This run uses the IHP SG13G2 PDK with a modified .lib file. The gates' delay, capacitance and power values were changed, so the results differ from those of the original IHP SG13G2. The other PDK files (.lef, .gds, wire RC) are unchanged.

File: src/rtl/contador_palabras.sv
// Word counter for output FIFOs 4..7, answering registered idx reads while the main FSM is IDLE.
// Optional CONTADOR_CLR_ON_READ_EN: the counter selected by an accepted read clears as it is captured.
module contador_palabras #(
  parameter int CNT_W  = 5,
  parameter int N_FIFO = 4
) (
  input  logic             clk,
  input  logic             reset,
  input  logic             pop4,
  input  logic             pop5,
  input  logic             pop6,
  input  logic             pop7,
  input  logic             empty4,
  input  logic             empty5,
  input  logic             empty6,
  input  logic             empty7,
  input  logic             IDLE,
  input  logic             req,
  input  logic [1:0]       idx,
  output logic             valid_contador,
  output logic [CNT_W-1:0] contador_out
);

  typedef enum logic {ESPERA, RESPONDE} estado_t;

  estado_t          estado_q, estado_d;
  logic [CNT_W-1:0] cnt_q [N_FIFO];
  logic [CNT_W-1:0] cnt_d [N_FIFO];
  logic [CNT_W-1:0] out_q, out_d;
  logic [N_FIFO-1:0] pop, empty;
  logic             rd_acc;

  assign pop   = {pop7, pop6, pop5, pop4};
  assign empty = {empty7, empty6, empty5, empty4};

  always_comb begin
    rd_acc = IDLE & req;
    for (int i = 0; i < N_FIFO; i++) begin
      cnt_d[i] = cnt_q[i];
      // Saturate at all-ones; a pop on an empty FIFO moves no word.
      if (pop[i] && !empty[i] && (cnt_q[i] != '1))
        cnt_d[i] = cnt_q[i] + CNT_W'(1);
    end
    estado_d = rd_acc ? RESPONDE : ESPERA;
    out_d    = out_q;
    if (rd_acc)
      out_d = cnt_d[idx];
`ifdef CONTADOR_CLR_ON_READ_EN
    if (rd_acc)
      cnt_d[idx] = '0;
`endif
  end

  always_ff @(posedge clk or posedge reset) begin
    if (reset) begin
      estado_q <= ESPERA;
      out_q    <= '0;
      for (int i = 0; i < N_FIFO; i++)
        cnt_q[i] <= '0;
    end else begin
      estado_q <= estado_d;
      out_q    <= out_d;
      for (int i = 0; i < N_FIFO; i++)
        cnt_q[i] <= cnt_d[i];
    end
  end

  assign valid_contador = (estado_q == RESPONDE);
  assign contador_out   = out_q;

endmodule

File: config.mk
export PLATFORM = ihp-sg13g2
export DESIGN_NAME = contador_palabras
export DESIGN_NICKNAME = d
export VERILOG_FILES = /design/src/rtl/contador_palabras.sv
export SDC_FILE = /design/constraint.sdc
export NUM_CORES = 1
export LEC_CHECK = 0
export BUFFER_PORTS_ARGS = -buffer_cell sg13g2_buf_2
export CAP_MARGIN = 5
export CORE_MARGIN = 25
export CORE_UTILIZATION = 36
export CTS_BUF_LIST = sg13g2_buf_4 sg13g2_buf_8 sg13g2_buf_16
export DETAILED_ROUTE_END_ITERATION = 12
export LIB_FILES = /design/modified/sg13g2_stdcell_typ_1p20V_25C.lib
export PLACE_DENSITY_LB_ADDON = 0.08
export SYNTH_ARGS = -nofsm -noshare
export SYNTH_HDL_FRONTEND = slang
export SYNTH_SLANG_ARGS = --single-unit
File: constraint.sdc
create_clock -name clk -period 1.5 [get_ports clk]
set_input_delay 0.45 -clock clk [delete_from_list [all_inputs] [get_ports clk]]
set_output_delay 0.45 -clock clk [all_outputs]
set_load 0.03 [all_outputs]
File: ihp-sg13g2_excerpts/config.mk
# From ihp-sg13g2/config.mk (excerpt)
# The design's config.mk overrides what is set with ?=.
export DONT_USE_CELLS += \
sg13g2_lgcp_1 \
sg13g2_sighold \
sg13g2_slgcp_1 \
sg13g2_dfrbp_2
export CORE_MARGIN ?= 17.5
export PLACE_DENSITY ?= 0.65
export MIN_ROUTING_LAYER    ?= Metal2
export MAX_ROUTING_LAYER    ?= Metal5
File: ihp-sg13g2_excerpts/tech.lef
# From ihp-sg13g2/lef/sg13g2_tech.lef (excerpt)
LAYER Metal2
  TYPE ROUTING ;
  DIRECTION VERTICAL ;
  PITCH 0.48 ;
  WIDTH 0.20 ;
END Metal2
LAYER Metal3
  TYPE ROUTING ;
  DIRECTION HORIZONTAL ;
  PITCH 0.42 ;
  WIDTH 0.20 ;
END Metal3
LAYER Metal4
  TYPE ROUTING ;
  DIRECTION VERTICAL ;
  PITCH 0.48 ;
  WIDTH 0.20 ;
END Metal4
LAYER Metal5
  TYPE ROUTING ;
  DIRECTION HORIZONTAL ;
  PITCH 0.42 ;
  WIDTH 0.20 ;
END Metal5
# From ihp-sg13g2/lef/sg13g2_stdcell.lef (excerpt)
SITE CoreSite
  CLASS CORE ;
  SIZE 0.48 BY 3.78 ;
END CoreSite
File: ihp-sg13g2_excerpts/setRC.tcl
# From ihp-sg13g2/setRC.tcl (excerpt)
# Resistance in kohm and capacitance in pF, per um of wire. Final timing uses extracted values instead.
set_layer_rc -layer Metal2 -resistance 2.53519E-03 -capacitance 1.69121E-04
set_layer_rc -layer Metal3 -resistance 1.54329E-03 -capacitance 1.82832E-04
set_layer_rc -layer Metal4 -resistance 6.31424E-04 -capacitance 1.66454E-04
set_layer_rc -layer Metal5 -resistance 6.84051E-04 -capacitance 8.57431E-05
set_wire_rc -signal -resistance 2.07259E-03 -capacitance 1.73072E-04
set_wire_rc -clock -resistance 2.48603E-03 -capacitance 1.44812E-04
File: ihp-sg13g2_excerpts/modified/cells.lib
/* Modified .lib (not the original IHP SG13G2 values) */
/* Excerpt of the modified library that the flow read. It holds, for a selection of cell families,
   the type with the most total area after synthesis of run 1. Some cells of the worst setup path
   after layout of run 1 are included. Delay tables are given for some arcs of that path, cut to the
   rows and columns near its slews and loads. Where several tables fit an arc's edges, the slowest
   sets its delay; tables that set no delay on this path are left out. The other tables are samples,
   cut to their first index points. Everything else is left out. */
/* /design/modified/sg13g2_stdcell_typ_1p20V_25C.lib (modified) */
library (sg13g2_stdcell_typ_1p20V_25C) {
  delay_model : table_lookup;
  capacitive_load_unit (1,pf);
  leakage_power_unit : "1pW";
  time_unit : "1ns";
  voltage_unit : "1V";
  input_threshold_pct_fall : 50;
  input_threshold_pct_rise : 50;
  nom_voltage : 1.2;
  output_threshold_pct_fall : 50;
  output_threshold_pct_rise : 50;
  slew_lower_threshold_pct_fall : 20;
  slew_lower_threshold_pct_rise : 20;
  slew_upper_threshold_pct_fall : 80;
  slew_upper_threshold_pct_rise : 80;
  power_lut_template (POWER_7x7ds1) {
    variable_1 : input_transition_time;
    variable_2 : total_output_net_capacitance;
  }
  lu_table_template (TIMING_DELAY_7x7ds1) {
    variable_1 : input_net_transition;
    variable_2 : total_output_net_capacitance;
  }
  power_lut_template (passive_POWER_7x1ds1) {
    variable_1 : input_transition_time;
  }
  cell (sg13g2_a21oi_1) {
    area : 9.072;
    cell_leakage_power : 148.82;
    pin (Y) {
      direction : "output";
      function : "!((A1*A2)+B1)";
      timing () {
        related_pin : "A1";
        timing_sense : negative_unate;
        timing_type : combinational;
        cell_rise (TIMING_DELAY_7x7ds1) {
          index_1 ("0.0186, 0.0966, 0.174");
          index_2 ("0.001, 0.0234");
          values ( \
            "0.0520703, 0.19836", \
            "0.0806391, 0.23439", \
            "0.0962776, 0.264682" \
          );
        }
      }
    }
    pin (A1) {
      direction : "input";
      capacitance : 0.00364684;
    }
    pin (A2) {
      direction : "input";
      capacitance : 0.00368988;
    }
    pin (B1) {
      direction : "input";
      capacitance : 0.00348273;
    }
  }
  cell (sg13g2_and2_1) {
    area : 9.072;
    cell_leakage_power : 116.969;
    pin (X) {
      direction : "output";
      function : "(A*B)";
      internal_power () {
        related_pin : "B";
        rise_power (POWER_7x7ds1) {
          index_1 ("0.0186, 0.0966");
          index_2 ("0.001, 0.0234, 0.039");
          values ( \
            "0.00834359, 0.00877333, 0.00877584", \
            "0.00808036, 0.00846505, 0.00856791" \
          );
        }
      }
    }
    pin (A) {
      direction : "input";
      capacitance : 0.00264426;
    }
    pin (B) {
      direction : "input";
      capacitance : 0.00263756;
    }
  }
  cell (sg13g2_and4_1) {
    area : 14.5152;
    pin (X) {
      direction : "output";
      function : "(A*B*C*D)";
      timing () {
        related_pin : "D";
        timing_sense : positive_unate;
        timing_type : combinational;
        cell_rise (TIMING_DELAY_7x7ds1) {
          index_1 ("0.0186, 0.0966");
          index_2 ("0.001, 0.0234");
          values ( \
            "0.146652, 0.233641", \
            "0.176, 0.26339" \
          );
        }
      }
    }
    pin (A) {
      direction : "input";
      capacitance : 0.00246456;
    }
    pin (B) {
      direction : "input";
      capacitance : 0.00259562;
    }
    pin (C) {
      direction : "input";
      capacitance : 0.00259084;
    }
    pin (D) {
      direction : "input";
      capacitance : 0.00259912;
    }
  }
  cell (sg13g2_buf_16) {
    area : 45.36;
    cell_leakage_power : 1316.12;
    pin (X) {
      direction : "output";
      function : "A";
    }
    pin (A) {
      direction : "input";
      capacitance : 0.0192664;
    }
  }
  cell (sg13g2_buf_2) {
    area : 9.072;
    pin (X) {
      direction : "output";
      function : "A";
      timing () {
        related_pin : "A";
        timing_sense : positive_unate;
        timing_type : combinational;
        cell_rise (TIMING_DELAY_7x7ds1) {
          index_1 ("0.0186, 0.0966");
          index_2 ("0.001, 0.0468, 0.078");
          values ( \
            "0.0420512, 0.0946515, 0.127475", \
            "0.0701313, 0.123542, 0.15633" \
          );
        }
      }
    }
    pin (A) {
      direction : "input";
      capacitance : 0.00295976;
    }
  }
  cell (sg13g2_dfrbpq_1) {
    area : 48.9888;
    cell_leakage_power : 551.357;
    pin (Q) {
      direction : "output";
      function : "IQ";
      timing () {
        related_pin : "CLK";
        timing_sense : non_unate;
        timing_type : rising_edge;
        cell_rise (TIMING_DELAY_7x7ds1) {
          index_1 ("0.0186, 0.0966, 0.174");
          index_2 ("0.001, 0.0234, 0.039");
          values ( \
            "0.146933, 0.208263, 0.24898", \
            "0.18225, 0.24412, 0.284946", \
            "0.206379, 0.268135, 0.308951" \
          );
        }
      }
    }
    pin (CLK) {
      direction : "input";
      capacitance : 0.00249271;
      internal_power () {
        rise_power (passive_POWER_7x1ds1) {
          index_1 ("0.0186, 0.0966");
          values ( \
            "0.0119305, 0.0115133" \
          );
        }
      }
    }
    pin (D) {
      direction : "input";
      capacitance : 0.00127766;
    }
    pin (RESET_B) {
      direction : "input";
      capacitance : 0.00457799;
    }
    ff (IQ,IQN) {
      clear : "RESET_B'";
      clocked_on : "CLK";
      next_state : "D";
    }
  }
  cell (sg13g2_inv_1) {
    area : 5.4432;
    cell_leakage_power : 52.2927;
    pin (Y) {
      direction : "output";
      function : "!(A)";
      timing () {
        related_pin : "A";
        timing_sense : negative_unate;
        timing_type : combinational;
        cell_rise (TIMING_DELAY_7x7ds1) {
          index_1 ("0.0186, 0.0966");
          index_2 ("0.001, 0.0234, 0.039");
          values ( \
            "0.0220042, 0.0908397, 0.137107", \
            "0.0426217, 0.136296, 0.184406" \
          );
        }
      }
    }
    pin (A) {
      direction : "input";
      capacitance : 0.00263805;
    }
  }
  cell (sg13g2_mux2_1) {
    area : 18.144;
    cell_leakage_power : 307.924;
    pin (X) {
      direction : "output";
      function : "(!S*A0)+(S*A1)";
      internal_power () {
        related_pin : "S";
        rise_power (POWER_7x7ds1) {
          index_1 ("0.0186, 0.0966");
          index_2 ("0.001, 0.0234, 0.039");
          values ( \
            "0.00862293, 0.0089845, 0.00901063", \
            "0.00853616, 0.00887939, 0.00893487" \
          );
        }
      }
    }
    pin (A0) {
      direction : "input";
      capacitance : 0.00364252;
    }
    pin (A1) {
      direction : "input";
      capacitance : 0.00377884;
    }
    pin (S) {
      direction : "input";
      capacitance : 0.00661591;
    }
  }
  cell (sg13g2_mux2_2) {
    area : 19.9584;
    pin (X) {
      direction : "output";
      function : "(!S*A0)+(S*A1)";
      timing () {
        related_pin : "S";
        timing_sense : negative_unate;
        timing_type : combinational;
        when : "(A0 * !A1)";
        cell_fall (TIMING_DELAY_7x7ds1) {
          index_1 ("0.0186, 0.0966");
          index_2 ("0.001, 0.0468, 0.078");
          values ( \
            "0.126368, 0.188458, 0.218506", \
            "0.15272, 0.215009, 0.244902" \
          );
        }
      }
    }
    pin (A0) {
      direction : "input";
      capacitance : 0.00363142;
    }
    pin (A1) {
      direction : "input";
      capacitance : 0.0037666;
    }
    pin (S) {
      direction : "input";
      capacitance : 0.00660526;
    }
  }
  cell (sg13g2_mux4_1) {
    area : 38.1024;
    pin (X) {
      direction : "output";
      function : "(A0*(!S0*!S1))+(A1*(S0*!S1))+(A2*(!S0*S1))+(A3*(S0*S1))";
      timing () {
        related_pin : "A3";
        timing_sense : positive_unate;
        timing_type : combinational;
        cell_fall (TIMING_DELAY_7x7ds1) {
          index_1 ("0.0186, 0.0966, 0.174");
          index_2 ("0.001, 0.0234, 0.039");
          values ( \
            "0.1356, 0.199547, 0.231179", \
            "0.15976, 0.223595, 0.255431", \
            "0.179445, 0.243712, 0.275405" \
          );
        }
      }
    }
    pin (A0) {
      direction : "input";
      capacitance : 0.00364494;
    }
    pin (A1) {
      direction : "input";
      capacitance : 0.00361526;
    }
    pin (A2) {
      direction : "input";
      capacitance : 0.00364318;
    }
    pin (A3) {
      direction : "input";
      capacitance : 0.00372408;
    }
    pin (S0) {
      direction : "input";
      capacitance : 0.0108059;
    }
    pin (S1) {
      direction : "input";
      capacitance : 0.00657365;
    }
  }
  cell (sg13g2_nand2_1) {
    area : 7.2576;
    cell_leakage_power : 67.4338;
    pin (Y) {
      direction : "output";
      function : "!(A*B)";
      timing () {
        related_pin : "A";
        timing_sense : negative_unate;
        timing_type : combinational;
        cell_rise (TIMING_DELAY_7x7ds1) {
          index_1 ("0.0186, 0.0966");
          index_2 ("0.001, 0.0234");
          values ( \
            "0.0218093, 0.0833859", \
            "0.0419574, 0.124332" \
          );
        }
      }
    }
    pin (A) {
      direction : "input";
      capacitance : 0.00279935;
    }
    pin (B) {
      direction : "input";
      capacitance : 0.00288878;
    }
  }
  cell (sg13g2_nor2_1) {
    area : 7.2576;
    cell_leakage_power : 71.3142;
    pin (Y) {
      direction : "output";
      function : "!(A+B)";
    }
    pin (A) {
      direction : "input";
      capacitance : 0.00304068;
    }
    pin (B) {
      direction : "input";
      capacitance : 0.00291906;
    }
  }
  cell (sg13g2_nor2b_2) {
    area : 12.7008;
    pin (Y) {
      direction : "output";
      function : "!(A+!B_N)";
      timing () {
        related_pin : "B_N";
        timing_sense : positive_unate;
        timing_type : combinational;
        cell_rise (TIMING_DELAY_7x7ds1) {
          index_1 ("0.0186, 0.0966, 0.174");
          index_2 ("0.001, 0.0468, 0.078");
          values ( \
            "0.0502767, 0.136948, 0.194419", \
            "0.0746138, 0.161361, 0.219014", \
            "0.0907712, 0.178026, 0.235657" \
          );
        }
      }
    }
    pin (A) {
      direction : "input";
      capacitance : 0.00567165;
    }
    pin (B_N) {
      direction : "input";
      capacitance : 0.00268047;
    }
  }
  cell (sg13g2_o21ai_1) {
    area : 9.072;
    cell_leakage_power : 186.161;
    pin (Y) {
      direction : "output";
      function : "!((A1+A2)*B1)";
      timing () {
        related_pin : "A1";
        timing_sense : negative_unate;
        timing_type : combinational;
        cell_rise (TIMING_DELAY_7x7ds1) {
          index_1 ("0.0186, 0.0966, 0.174");
          index_2 ("0.001, 0.0234");
          values ( \
            "0.0454522, 0.152066", \
            "0.0648368, 0.174102", \
            "0.0774411, 0.19296" \
          );
        }
      }
    }
    pin (A1) {
      direction : "input";
      capacitance : 0.00323669;
    }
    pin (A2) {
      direction : "input";
      capacitance : 0.00320698;
    }
    pin (B1) {
      direction : "input";
      capacitance : 0.00308124;
    }
  }
}
(results with the modified .lib)
; ---- Use of the excerpt's cells after synthesis of run 1
[synth_cell_usage]
columns = cell_type, n, area_um2
row1 = dfrbpq_1, 26, 1273.7
row2 = mux2_1, 11, 199.6
row3 = and2_1, 11, 99.8
row4 = nor2_1, 12, 87.1
row5 = mux4_1, 2, 76.2
row6 = nand2_1, 9, 65.3
row7 = inv_1, 10, 54.4
row8 = o21ai_1, 6, 54.4
row9 = buf_16, 1, 45.4
row10 = mux2_2, 2, 39.9
row11 = a21oi_1, 4, 36.3
row12 = and4_1, 2, 29.0
row13 = nor2b_2, 2, 25.4
row14 = other types (12), 33, 346.5
row15 = all cells, 131, 2433.1

; ---- Cell delays on the worst setup path of the routed design of run 1
; Extracted parasitics: loads include the wires, and delays are computed at the effective capacitance, not at the whole load.
[layout_launch]
path_kind = input port to flip-flop
port_arrival_ns = 0.4500
[layout_arcs]
columns = cell_type, arc, edge_in_out, input_wire_delay_ns, input_transition_ns, fanout, load_pF, cell_delay_ns, t_out_ns
row1 = buf_2, A -> X, rise -> rise, 0.0000, 0.0001, 1, 0.0035, 0.0382, 0.4882
row2 = nor2b_2, B_N -> Y, rise -> rise, 0.0000, 0.0139, 5, 0.0179, 0.0806, 0.5689
row3 = and4_1, D -> X, rise -> rise, 0.0002, 0.0566, 2, 0.0130, 0.2076, 0.7767
row4 = mux2_2, S -> X, rise -> fall, 0.0001, 0.0794, 2, 0.0137, 0.1641, 0.9409
row5 = mux4_1, A3 -> X, fall -> fall, 0.0002, 0.0404, 1, 0.0041, 0.1512, 1.0922
row6 = mux2_1, A1 -> X, fall -> fall, 0.0000, 0.0324, 1, 0.0016, 0.0828, 1.1750
[layout_path_end]
t_arrival_ns = 1.1750
t_required_ns = 1.5337
slack_ns = 0.3586

(results with the modified .lib)
==> results of run 1 <==
cells in the final DEF, fill, tap and decap left out, types with 3 or more instances in the layout:
master and n:
dfrbpq_1 26, buf_2 19, inv_1 12, nor2_1 12, and2_1 11, mux2_1 11
nand2_1 9, nand2b_1 6, o21ai_1 6, nor2b_1 5, nor3_1 5, buf_4 5
a21oi_1 4, nand3_1 3, nand4_1 3, buf_1 3
worst max-delay path by stage:
| stage | start | to |
|---|---|---|
| 6_report | pop7 | contador_out[3]$_DFFE_PP0P_ |
| 5_1_grt | empty4 | contador_out[0]$_DFFE_PP0P_ |
| 4_1_cts | pop7 | contador_out[3]$_DFFE_PP0P_ |
| 3_5_place_dp | pop7 | contador_out[3]$_DFFE_PP0P_ |
| 3_3_place_gp | pop6 | contador_out[3]$_DFFE_PP0P_ |
| 2_1_floorplan | pop7 | contador_out[3]$_DFFE_PP0P_ |
routing by layer:
metal,vias up,track usage
Metal1,532,-
Metal2,403,0.0855
Metal5,-,0
Metal4,0,0
Metal3,0,0.0521
registers in the layout, summed over array words and instances (netlist names):
| name | flops |
|---|---|
| cnt_q | 20 |
| contador_out | 5 |
| valid_contador | 1 |
area by class of cell:
| cell class | count | area [um^2] | share of cell area |
|---|---|---|---|
| inverters | 10 | 54.4 | 0.0204 |
| repair buffers | 22 | 194 | 0.0728 |
| multi-input cells | 94 | 1060 | 0.398 |
| clock inverters | 2 | 10.9 | 0.00408 |
| flip-flops and latches | 26 | 1270 | 0.478 |
| clock buffers | 5 | 72.6 | 0.0272 |
worst max-delay path: cells and delay by family:
| family | cells | cell delay (ns) |
|---|---|---|
| buffers and inverters | 1 | 0.04 |
| multiplexers | 3 | 0.39 |
| AND/OR/NAND/NOR | 2 | 0.29 |
per-stage QoR:
stage | cell area, um^2 | util | setup WS (ns) | instances
3_5_place_dp | 2580 | 0.399 | 0.214 | 152
6_report | 2670 | 0.411 | 0.359 | 159
2_1_floorplan | 2430 | - | 0.296 | 131
5_1_grt | 2670 | 0.411 | 0.296 | 159
4_1_cts | 2670 | 0.411 | 0.363 | 159
3_3_place_gp | 2580 | 0.399 | 0.222 | 152
cell families (layout without fill, tap and decap cells):
logic type             after synthesis  count (layout)  share of synthesized area
muxes                               15              15                      0.130
AOI/OAI and AO/OA                   16              16                     0.0701
DFF                                 26              26                      0.523
buffers and inverters               11              39                     0.0410
and+or+nand+nor                     63              63                      0.236
where the power goes:
group / switching [uW] / internal (uW)
clock: 140 / 126
sequential: 168 / 1440
combinational: 309 / 343
total: 617 / 1910
==> summary.txt, run 1 <==
Max-fanout violation count = 0
Required @ worst endpoint = 1.53 ns
Clock Sinks = 26
Least-Margin Pin Slew = 0.208 ns
HPWL reported at the end of detailed placement = 3.30 mm
Highest-delay cell along the critical path = and4_1
Area share of the largest cell type after synthesis = 0.523
Cells along the critical path = buf_2 > nor2b_2 > and4_1 > mux2_2 > mux4_1 > mux2_1
FF-to-FF setup slack = 0.54 ns
Avg Cell Area, Syn = 18.6 um^2
Final min period = 1.14 ns
Post-synthesis cell area = 0.00243 mm^2
Clock Tree Buf Depth = 2
Antenna violations before repair = 0
Final wirelength = 4.10 mm
Metal3 WL = 1.68 mm
Critical Path End Type = flip-flop
# DRC = 0
Worst hold start = cnt_q[15]$_DFF_PP0_
GRT Resource Usage Total = 0.0335
Worst-Skew Late Latency = 0.14 ns
Top cells by area, synth = dfrbpq_1 52%, mux2_1 8.2%, and2_1 4.1%
Drt wl/cell = 25.8 um
Yosys top cell by area = dfrbpq_1
Syn_nets = 145
Die H = 132 um
# rows = 21
RR Endpoint = contador_out[3]$_DFFE_PP0P_
Max-cap violations = 0
Pin count of the biggest net entering global routing = 9
Fin crit share = 0.761
Area Growth Syn to Fin = 9.54%
Filler cells = 415
Post-CTS sizing = 0
Worst Path Arrival = 1.18 ns
Share of cells above drive strength 1 = 0.182
Commonest cells post-synth = 26 x dfrbpq_1, 12 x nor2_1, 11 x and2_1, 11 x mux2_1, 10 x inv_1
P per Cell Area = 949 mW/mm^2
Hold Fails Final Rpt = 0
Seq cells post-synth = 26
Width of the die = 132 um
Hold crit path type = flip-flop to flip-flop
Final #Nets = 173
Total CTS buffers = 5
Hold path cells = 2
Initial DRC Count = 44
Port Buffers = 19
H-tree levels = 2
Cells after Synth = 131
Setup TNS = 0 ns
Post-CTS setup buffer count = 0
Yosys warnings = 1
CTS tree = built
Worst r2r src = cnt_q[15]$_DFF_PP0_
Largest fanout on the critical path = 5
Clock Skews = 0.00278 ns
First-pass GRT wire length = 6.45 mm
Placer Congestion = 0.481
Worst path max stage delay = 0.21 ns
Vias = 935
Fmax = 876 MHz
Clock-pin transition on the worst setup and hold timing paths = 0.04 ns
Metal4 Wirelength = 0 um
Top-count cell post-synth = dfrbpq_1
Endpoints failing setup = 0
Antenna-violating nets left = 0
Maximum vdd drop = 8.07 mV
Seq/Total Area, Yosys = 0.523
Run status = completed
Power Total = 2530 uW
RSZ-0062 raised after global routing = false
Synth unique cells = 25
Leak = 0.365 uW
Die area = 0.0175 mm^2
Hold buffers post-CTS = 0
Hold Crit Endpoint = cnt_q[15]$_DFF_PP0_
Post-synth top flop = dfrbpq_1
Initial Util = 0.376
Worst hold slack = 0.269 ns
Vias in the first global route = 1028
Drt pass-1 iters = 4
Root Buffer = buf_4
Setup CP Type = input port to flip-flop
TAP cells = 0
Slew margin rel. = 0.917
Max-slew violation count = 0
I/O pin cnt = 20
Core area = 0.00648 mm^2
Worst reg2reg path depth = 5
CP startpoint kind = input port
Remaining Overflow, GRT = 0
N_diodes = 0
Highest routed layer = Metal3
Metal2 wire length = 2.42 mm
DR vias/cell = 5.88
Power figures use the tool's default switching activity.
==> inputs of run 2 (changes only) <==
ABC_AREA = 1   (was unset)
clock period = 1.04 ns   (was 1.5 ns; I/O delays follow)
(results with the modified .lib)
==> run 2 against run 1 <==
Against the previous run:
- wire length is 9.9% higher
- die area increased by 6.2%
- area after synthesis rose by 10%
- register-to-register slack got worse by 0.28 ns
- global-route usage increased by 0.28 points
- sequential share of layout area fell by 4.7 points
- clock power up 47%
- cell count rose by 30%
- highest routed layer is now Metal4
==> summary.txt, run 2 <==
Largest fanout on the critical path = 7 (+2)
Placed Instances = 199 (+31%)
Hold buffers post-CTS = 0 (unchanged)
Endpoints failing setup = 0 (unchanged)
Fin util = 0.416 (+0.00476)
Setup TNS = 0 ns (unchanged)
Vias in the first global route = 1234 (+20%)
Post-CTS setup buffer count = 0 (unchanged)
Area Growth Syn to Fin = 10.5%
Top reg by flops = cnt_q
Share of cells above drive strength 1 = 0.335 (+0.153)
Die H = 136 um (+3.0%)
Final min period = 0.809 ns
H-tree levels = 2 (unchanged)
Drt wl/cell = 21.9 um (-15%)
Hold Fails Final Rpt = 0 (unchanged)
Leak = 0.394 uW (+8.1%)
Maximum vdd drop = 4.17 mV (-48%)
P per Cell Area = 1160 mW/mm^2 (+22%)
Power Total = 3420 uW (+35%)
# rows = 22 (+4.8%)
RSZ-0062 raised after global routing = false
Total CTS buffers = 5 (unchanged)
Antenna-violating nets left = 0 (unchanged)
Pin count of the biggest net entering global routing = 9 (unchanged)
Seq cells post-synth = 26 (unchanged)
Port Buffers = 19 (unchanged)
Critical path startpoint = empty7
Antenna violations before repair = 0 (unchanged)
N_diodes = 0 (unchanged)
Yosys top cell by area = dfrbpq_1
Seq/Total Area, Yosys = 0.476 (-0.0476)
Clock Skews = 0.00232 ns (-0.000451 ns)
Final #Nets = 220 (+27%)
Clock Sinks = 26 (unchanged)
Syn_nets = 190 (+31%)
Yosys warnings = 1 (unchanged)
Max-cap violations = 0 (unchanged)
# DRC = 0 (unchanged)
GRT Resource Usage Total = 0.0362 (+0.00276)
HPWL reported at the end of detailed placement = 3.59 mm (+8.6%)
Clock-pin transition on the worst setup and hold timing paths = 0.04 ns (about the same)
Fmax = 1240 MHz
Worst r2r src = cnt_q[10]$_DFF_PP0_
Final wirelength = 4.51 mm (+9.9%)
Core area = 0.00711 mm^2 (+9.7%)
DR vias/cell = 5.64 (-4.2%)
Die area = 0.0186 mm^2 (+6.2%)
Run status = completed
Critical Path End Type = flip-flop
Commonest non-fill, non-tap cell in the layout = nor2_1
Vias = 1161 (+24%)
Area after DPL = 0.00287 mm^2 (+11%)
Avg Cell Area, Syn = 15.2 um^2 (-18%)
CTS tree = built
CP startpoint kind = input port
Worst hold start = contador_out[0]$_DFFE_PP0P_
Remaining Overflow, GRT = 0 (unchanged)
Fin cells = 206 (+30%)
Initial DRC Count = 50 (+14%)
Top-count cell post-synth = nor2_1
Root Buffer = buf_4
Setup CP Type = input port to flip-flop
Drt pass-1 iters = 4 (unchanged)
Fin crit share = 0.777
Synth unique cells = 21 (-16%)
Max reg flops = 20 (unchanged)
Post-synth top flop = dfrbpq_1
Post-CTS sizing = 0 (unchanged)
Design Area, Final = 0.00296 mm^2 (+11%)
Clock Tree Buf Depth = 2 (unchanged)
Required @ worst endpoint = 1.08 ns (-0.45 ns)
Most frequent cells in the layout = 31 x nor2_1, 26 x dfrbpq_1, 22 x buf_2
Cells after Synth = 176 (+34%)
Worst Path Arrival = 0.85 ns (-0.33 ns)
Placer Congestion = 0.492 (+2.4%)
Top cells by area, synth = dfrbpq_1 48%, nor2_1 8.4%, nor2_2 6.1%
Slew margin rel. = 0.924 (+0.00685)
Hold crit path type = flip-flop to flip-flop
Area share of the largest cell type after synthesis = 0.476 (-0.0476)
Max-slew violation count = 0 (unchanged)
Post-synthesis cell area = 0.00268 mm^2 (+10%)
Initial Util = 0.377 (+0.00103)
TAP cells = 0 (unchanged)
Worst-Skew Late Latency = 0.14 ns (about the same)
Max-fanout violation count = 0 (unchanged)
Least-Margin Pin Slew = 0.191 ns (-0.0172 ns)
Commonest cells post-synth = 31 x nor2_1, 26 x dfrbpq_1, 17 x nor3_1
Width of the die = 136 um (+3.0%)
I/O pin cnt = 20 (unchanged)
First-pass GRT wire length = 7.36 mm (+14%)
[run 2: cell types whose count changed after synthesis, sizes merged, moves of 3 or more]
cell	before	now
a21oi	5	2
and2	11	0
inv	10	21
mux2	13	0
nand2b	6	3
nand4	3	0
nor2	12	46
nor2b	7	12
nor3	5	26
nor4	1	7
o21ai	6	10
or2	0	5
[run 2: metal layers]
layer	wire length (um)	global-route usage	up-vias
Metal5	0	0	-
Metal4	42	0	0
Metal3	2120	0.0612	6
Metal2	2340	0.0864	505
Metal1	-	-	650
[run 2: per-stage QoR]
stage	hold slack, ns	setup slack, ns
after floorplan	0.251	0.106
after global placement	0.256	0.0879
after detailed placement	0.258	0.0741
after CTS	0.269	0.228
after global routing	0.280	0.149
final	0.268	0.231
[run 2: kinds of logic after synthesis]
group,share of synthesized area
and+or+nand+nor,0.418
buffers and inverters,0.0651
AOI/OAI and AO/OA,0.0407
DFF,0.476
[run 2: final cells by class]
class	instances	area, um^2
clock buffer	5	72.6
fill	457	4150
timing repair buffer	26	236
multi-input combinational	126	1230
sequential	26	1270
clock inverter	2	10.9
inverter	21	136
[run 2: worst max-delay path, stage by stage]
cell and delay [ns]:
buf_2 0.05, inv_4 0.02, nand3_1 0.06, buf_1 0.10, nor4_1 0.11, nor3_1 0.05, nor2_1 0.04, nor2_1 0.03
nor3_2 0.05, nor2b_2 0.02
[run 2: power breakdown]
group,internal (uW),total (uW),switching (uW)
logic,450,956,506
clock network,182,393,211
registers,1920,2070,149
[run 2: worst paths after layout]
kind                                               endpoint  slack [ns]  cells past startpoint
worst min register to register  contador_out[0]$_DFFE_PP0P_        0.27                      2
max in group asynchronous                cnt_q[2]$_DFF_PP0_        0.44                      3
worst min-delay path            contador_out[0]$_DFFE_PP0P_        0.27                      2
worst max register to register  contador_out[3]$_DFFE_PP0P_        0.26                      7
min in group asynchronous               cnt_q[15]$_DFF_PP0_        0.46                      2
worst max-delay path            contador_out[3]$_DFFE_PP0P_        0.23                     10
==> inputs of run 3 (changes only) <==
ABC_AREA = 0   (was 1)
clock period = 0.8 ns   (was 1.04 ns; I/O delays follow)
(results with the modified .lib)
==> run 3 against run 2 <==
Against the previous run:
- the flow now finishes with violations (setup timing)
- critical path depth down 4
- flip-flop and latch count unchanged
- via count down 2.4%
- power up 52%
- clock power up 29%
- clock-buffer cell count unchanged
- core utilization up 7.6 points
- largest cell class unchanged
- critical endpoint unchanged
- sequential power up 40%
- sequential share of layout area down 3.0 points
- first-iteration DRC count up 14%
- cell count up 2.9%
==> summary.txt, run 3 (same netlist as run 1, synthesis figures left out) <==
Run status = complete, but fails checks
Failing checks = setup timing
Vias = 1133 (-2.4%)
Drt pass-1 iters = 4 (unchanged)
Commonest non-fill, non-tap cell in the layout = buf_1
Hold buffers post-CTS = 0 (unchanged)
# DRC = 0 (unchanged)
Critical Path End Type = flip-flop
CTS tree = built
Leak = 0.323 uW (-18%)
Vias in the first global route = 1245 (+0.89%)
Max-cap violations = 0 (unchanged)
Fin crit share = 1.11
Largest fanout on the critical path = 3 (-4)
H-tree levels = 2 (unchanged)
Max-fanout violation count = 0 (unchanged)
Initial Util = 0.376 (-0.00103)
Placer Congestion = 0.478 (-2.8%)
# rows = 21 (-4.5%)
Power Total = 5210 uW (+52%)
Least-Margin Pin Slew = 0.158 ns (-0.0325 ns)
Area Growth Syn to Fin = 31.1%
Total CTS buffers = 5 (unchanged)
Initial DRC Count = 57 (+14%)
Setup ws final = -0.0901 ns (-0.322 ns)
I/O pin cnt = 20 (unchanged)
Required @ worst endpoint = 0.84 ns (-0.24 ns)
DR vias/cell = 5.34 (-5.2%)
Die H = 132 um (-2.9%)
Width of the die = 132 um (-2.9%)
Hold Fails Final Rpt = 0 (unchanged)
Antenna violations before repair = 0 (unchanged)
FF-to-FF setup slack = -0.07 ns (-0.33 ns)
HPWL reported at the end of detailed placement = 3.71 mm (+3.4%)
Most frequent cells in the layout = 44 x buf_1, 27 x buf_2, 24 x dfrbpq_1
Maximum vdd drop = 6.05 mV (+45%)
Drt wl/cell = 21.9 um (about the same)
Port Buffers = 19 (unchanged)
Die area = 0.0175 mm^2 (-5.8%)
Setup crit end = contador_out[3]$_DFFE_PP0P_
P per Cell Area = 1630 mW/mm^2 (+41%)
Root Buffer = buf_4
RR Endpoint = contador_out[3]$_DFFE_PP0P_
Pin count of the biggest net entering global routing = 9 (unchanged)
Clock Sinks = 26 (unchanged)
RSZ-0062 raised after global routing = true
Worst reg2reg path depth = 4 (-3)
Final #Nets = 226 (+2.7%)
Endpoints failing setup = 4 (+4)
Setup CP Type = input port to flip-flop
Final min period = 0.890 ns
Max reg flops = 20 (unchanged)
Top reg by flops = cnt_q
GRT Resource Usage Total = 0.0379 (+0.00171)
N_diodes = 0 (unchanged)
TAP cells = 0 (unchanged)
Antenna-violating nets left = 0 (unchanged)
CP startpoint kind = input port
Share of cells above drive strength 1 = 0.250 (-0.0850)
Worst r2r src = cnt_q[2]$_DFF_PP0_
Slew margin rel. = 0.937 (+0.0129)
Fin util = 0.492 (+0.0762)
Core area = 0.00648 mm^2 (-8.8%)
Worst-Skew Late Latency = 0.14 ns (about the same)
Remaining Overflow, GRT = 0 (unchanged)
Max-slew violation count = 0 (unchanged)
Hold crit path type = input port to flip-flop
Critical path startpoint = pop7
Final wirelength = 4.64 mm (+2.9%)
Clock Skews = 0.00401 ns (+0.00169 ns)
First-pass GRT wire length = 7.36 mm (unchanged)
Fmax = 1120 MHz
Clock-pin transition on the worst setup and hold timing paths = 0.04 ns (about the same)
Worst Path Arrival = 0.93 ns (+0.08 ns)
Clock Tree Buf Depth = 2 (unchanged)
## run 3: worst min path at each step
stage | from | to | slack [ns] | cells after the start
finish | pop4 | cnt_q[15]$_DFF_PP0_ | 0.27 | 4
global route | pop4 | cnt_q[15]$_DFF_PP0_ | 0.27 | 4
CTS | pop4 | cnt_q[15]$_DFF_PP0_ | 0.26 | 4
detailed placement | contador_out[1]$_DFFE_PP0P_ | contador_out[1]$_DFFE_PP0P_ | 0.26 | 2
global placement | contador_out[1]$_DFFE_PP0P_ | contador_out[1]$_DFFE_PP0P_ | 0.25 | 2
floorplan | cnt_q[15]$_DFF_PP0_ | cnt_q[15]$_DFF_PP0_ | 0.24 | 2
## run 3: worst max-delay path, stage by stage
cell and delay, ns:
buf_16 0.04, nor2b_2 0.07, and4_1 0.20, mux2_2 0.16, mux4_1 0.15, mux2_1 0.08
## run 3: area by class of cell
| type | count | area [um^2] |
|---|---|---|
| inverters | 10 | 56.2 |
| clock buffers | 5 | 72.6 |
| fillers | 374 | 3290 |
| repair buffers | 75 | 662 |
| multi-input cells | 94 | 1110 |
| flip-flops and latches | 26 | 1280 |
| clock inverters | 2 | 10.9 |
## run 3: stage by stage
stage / area (um^2) / TNS, ns / instances / setup WS, ns / hold WS, ns
finish: 3190 / -0.256 / 212 / -0.0901 / 0.269
global route: 3190 / -0.467 / 212 / -0.124 / 0.274
floorplan: 2430 / -0.379 / 131 / -0.166 / 0.242
detailed placement: 2960 / -1.13 / 201 / -0.235 / 0.260
global placement: 2960 / -1.09 / 201 / -0.217 / 0.255
CTS: 3090 / -0.259 / 211 / -0.0762 / 0.262
## run 3: power breakdown
group | switching (uW) | total (uW) | internal (uW)
combinational | 855 | 1800 | 945
clock | 270 | 508 | 237
sequential | 194 | 2900 | 2710
## run 3: per-layer routing
layer	vias up	GRT usage	wire, um
Metal1	639	-	-
Metal2	481	0.0968	2690
Metal3	11	0.0592	1880
Metal4	2	0	59
Metal5	-	0	7
## run 3: timing repair
action	in CTS	in global routing
endpoints found under the setup margin	4	6
pin swaps	7	7
resized for setup	5	13
setup buffers	3	1
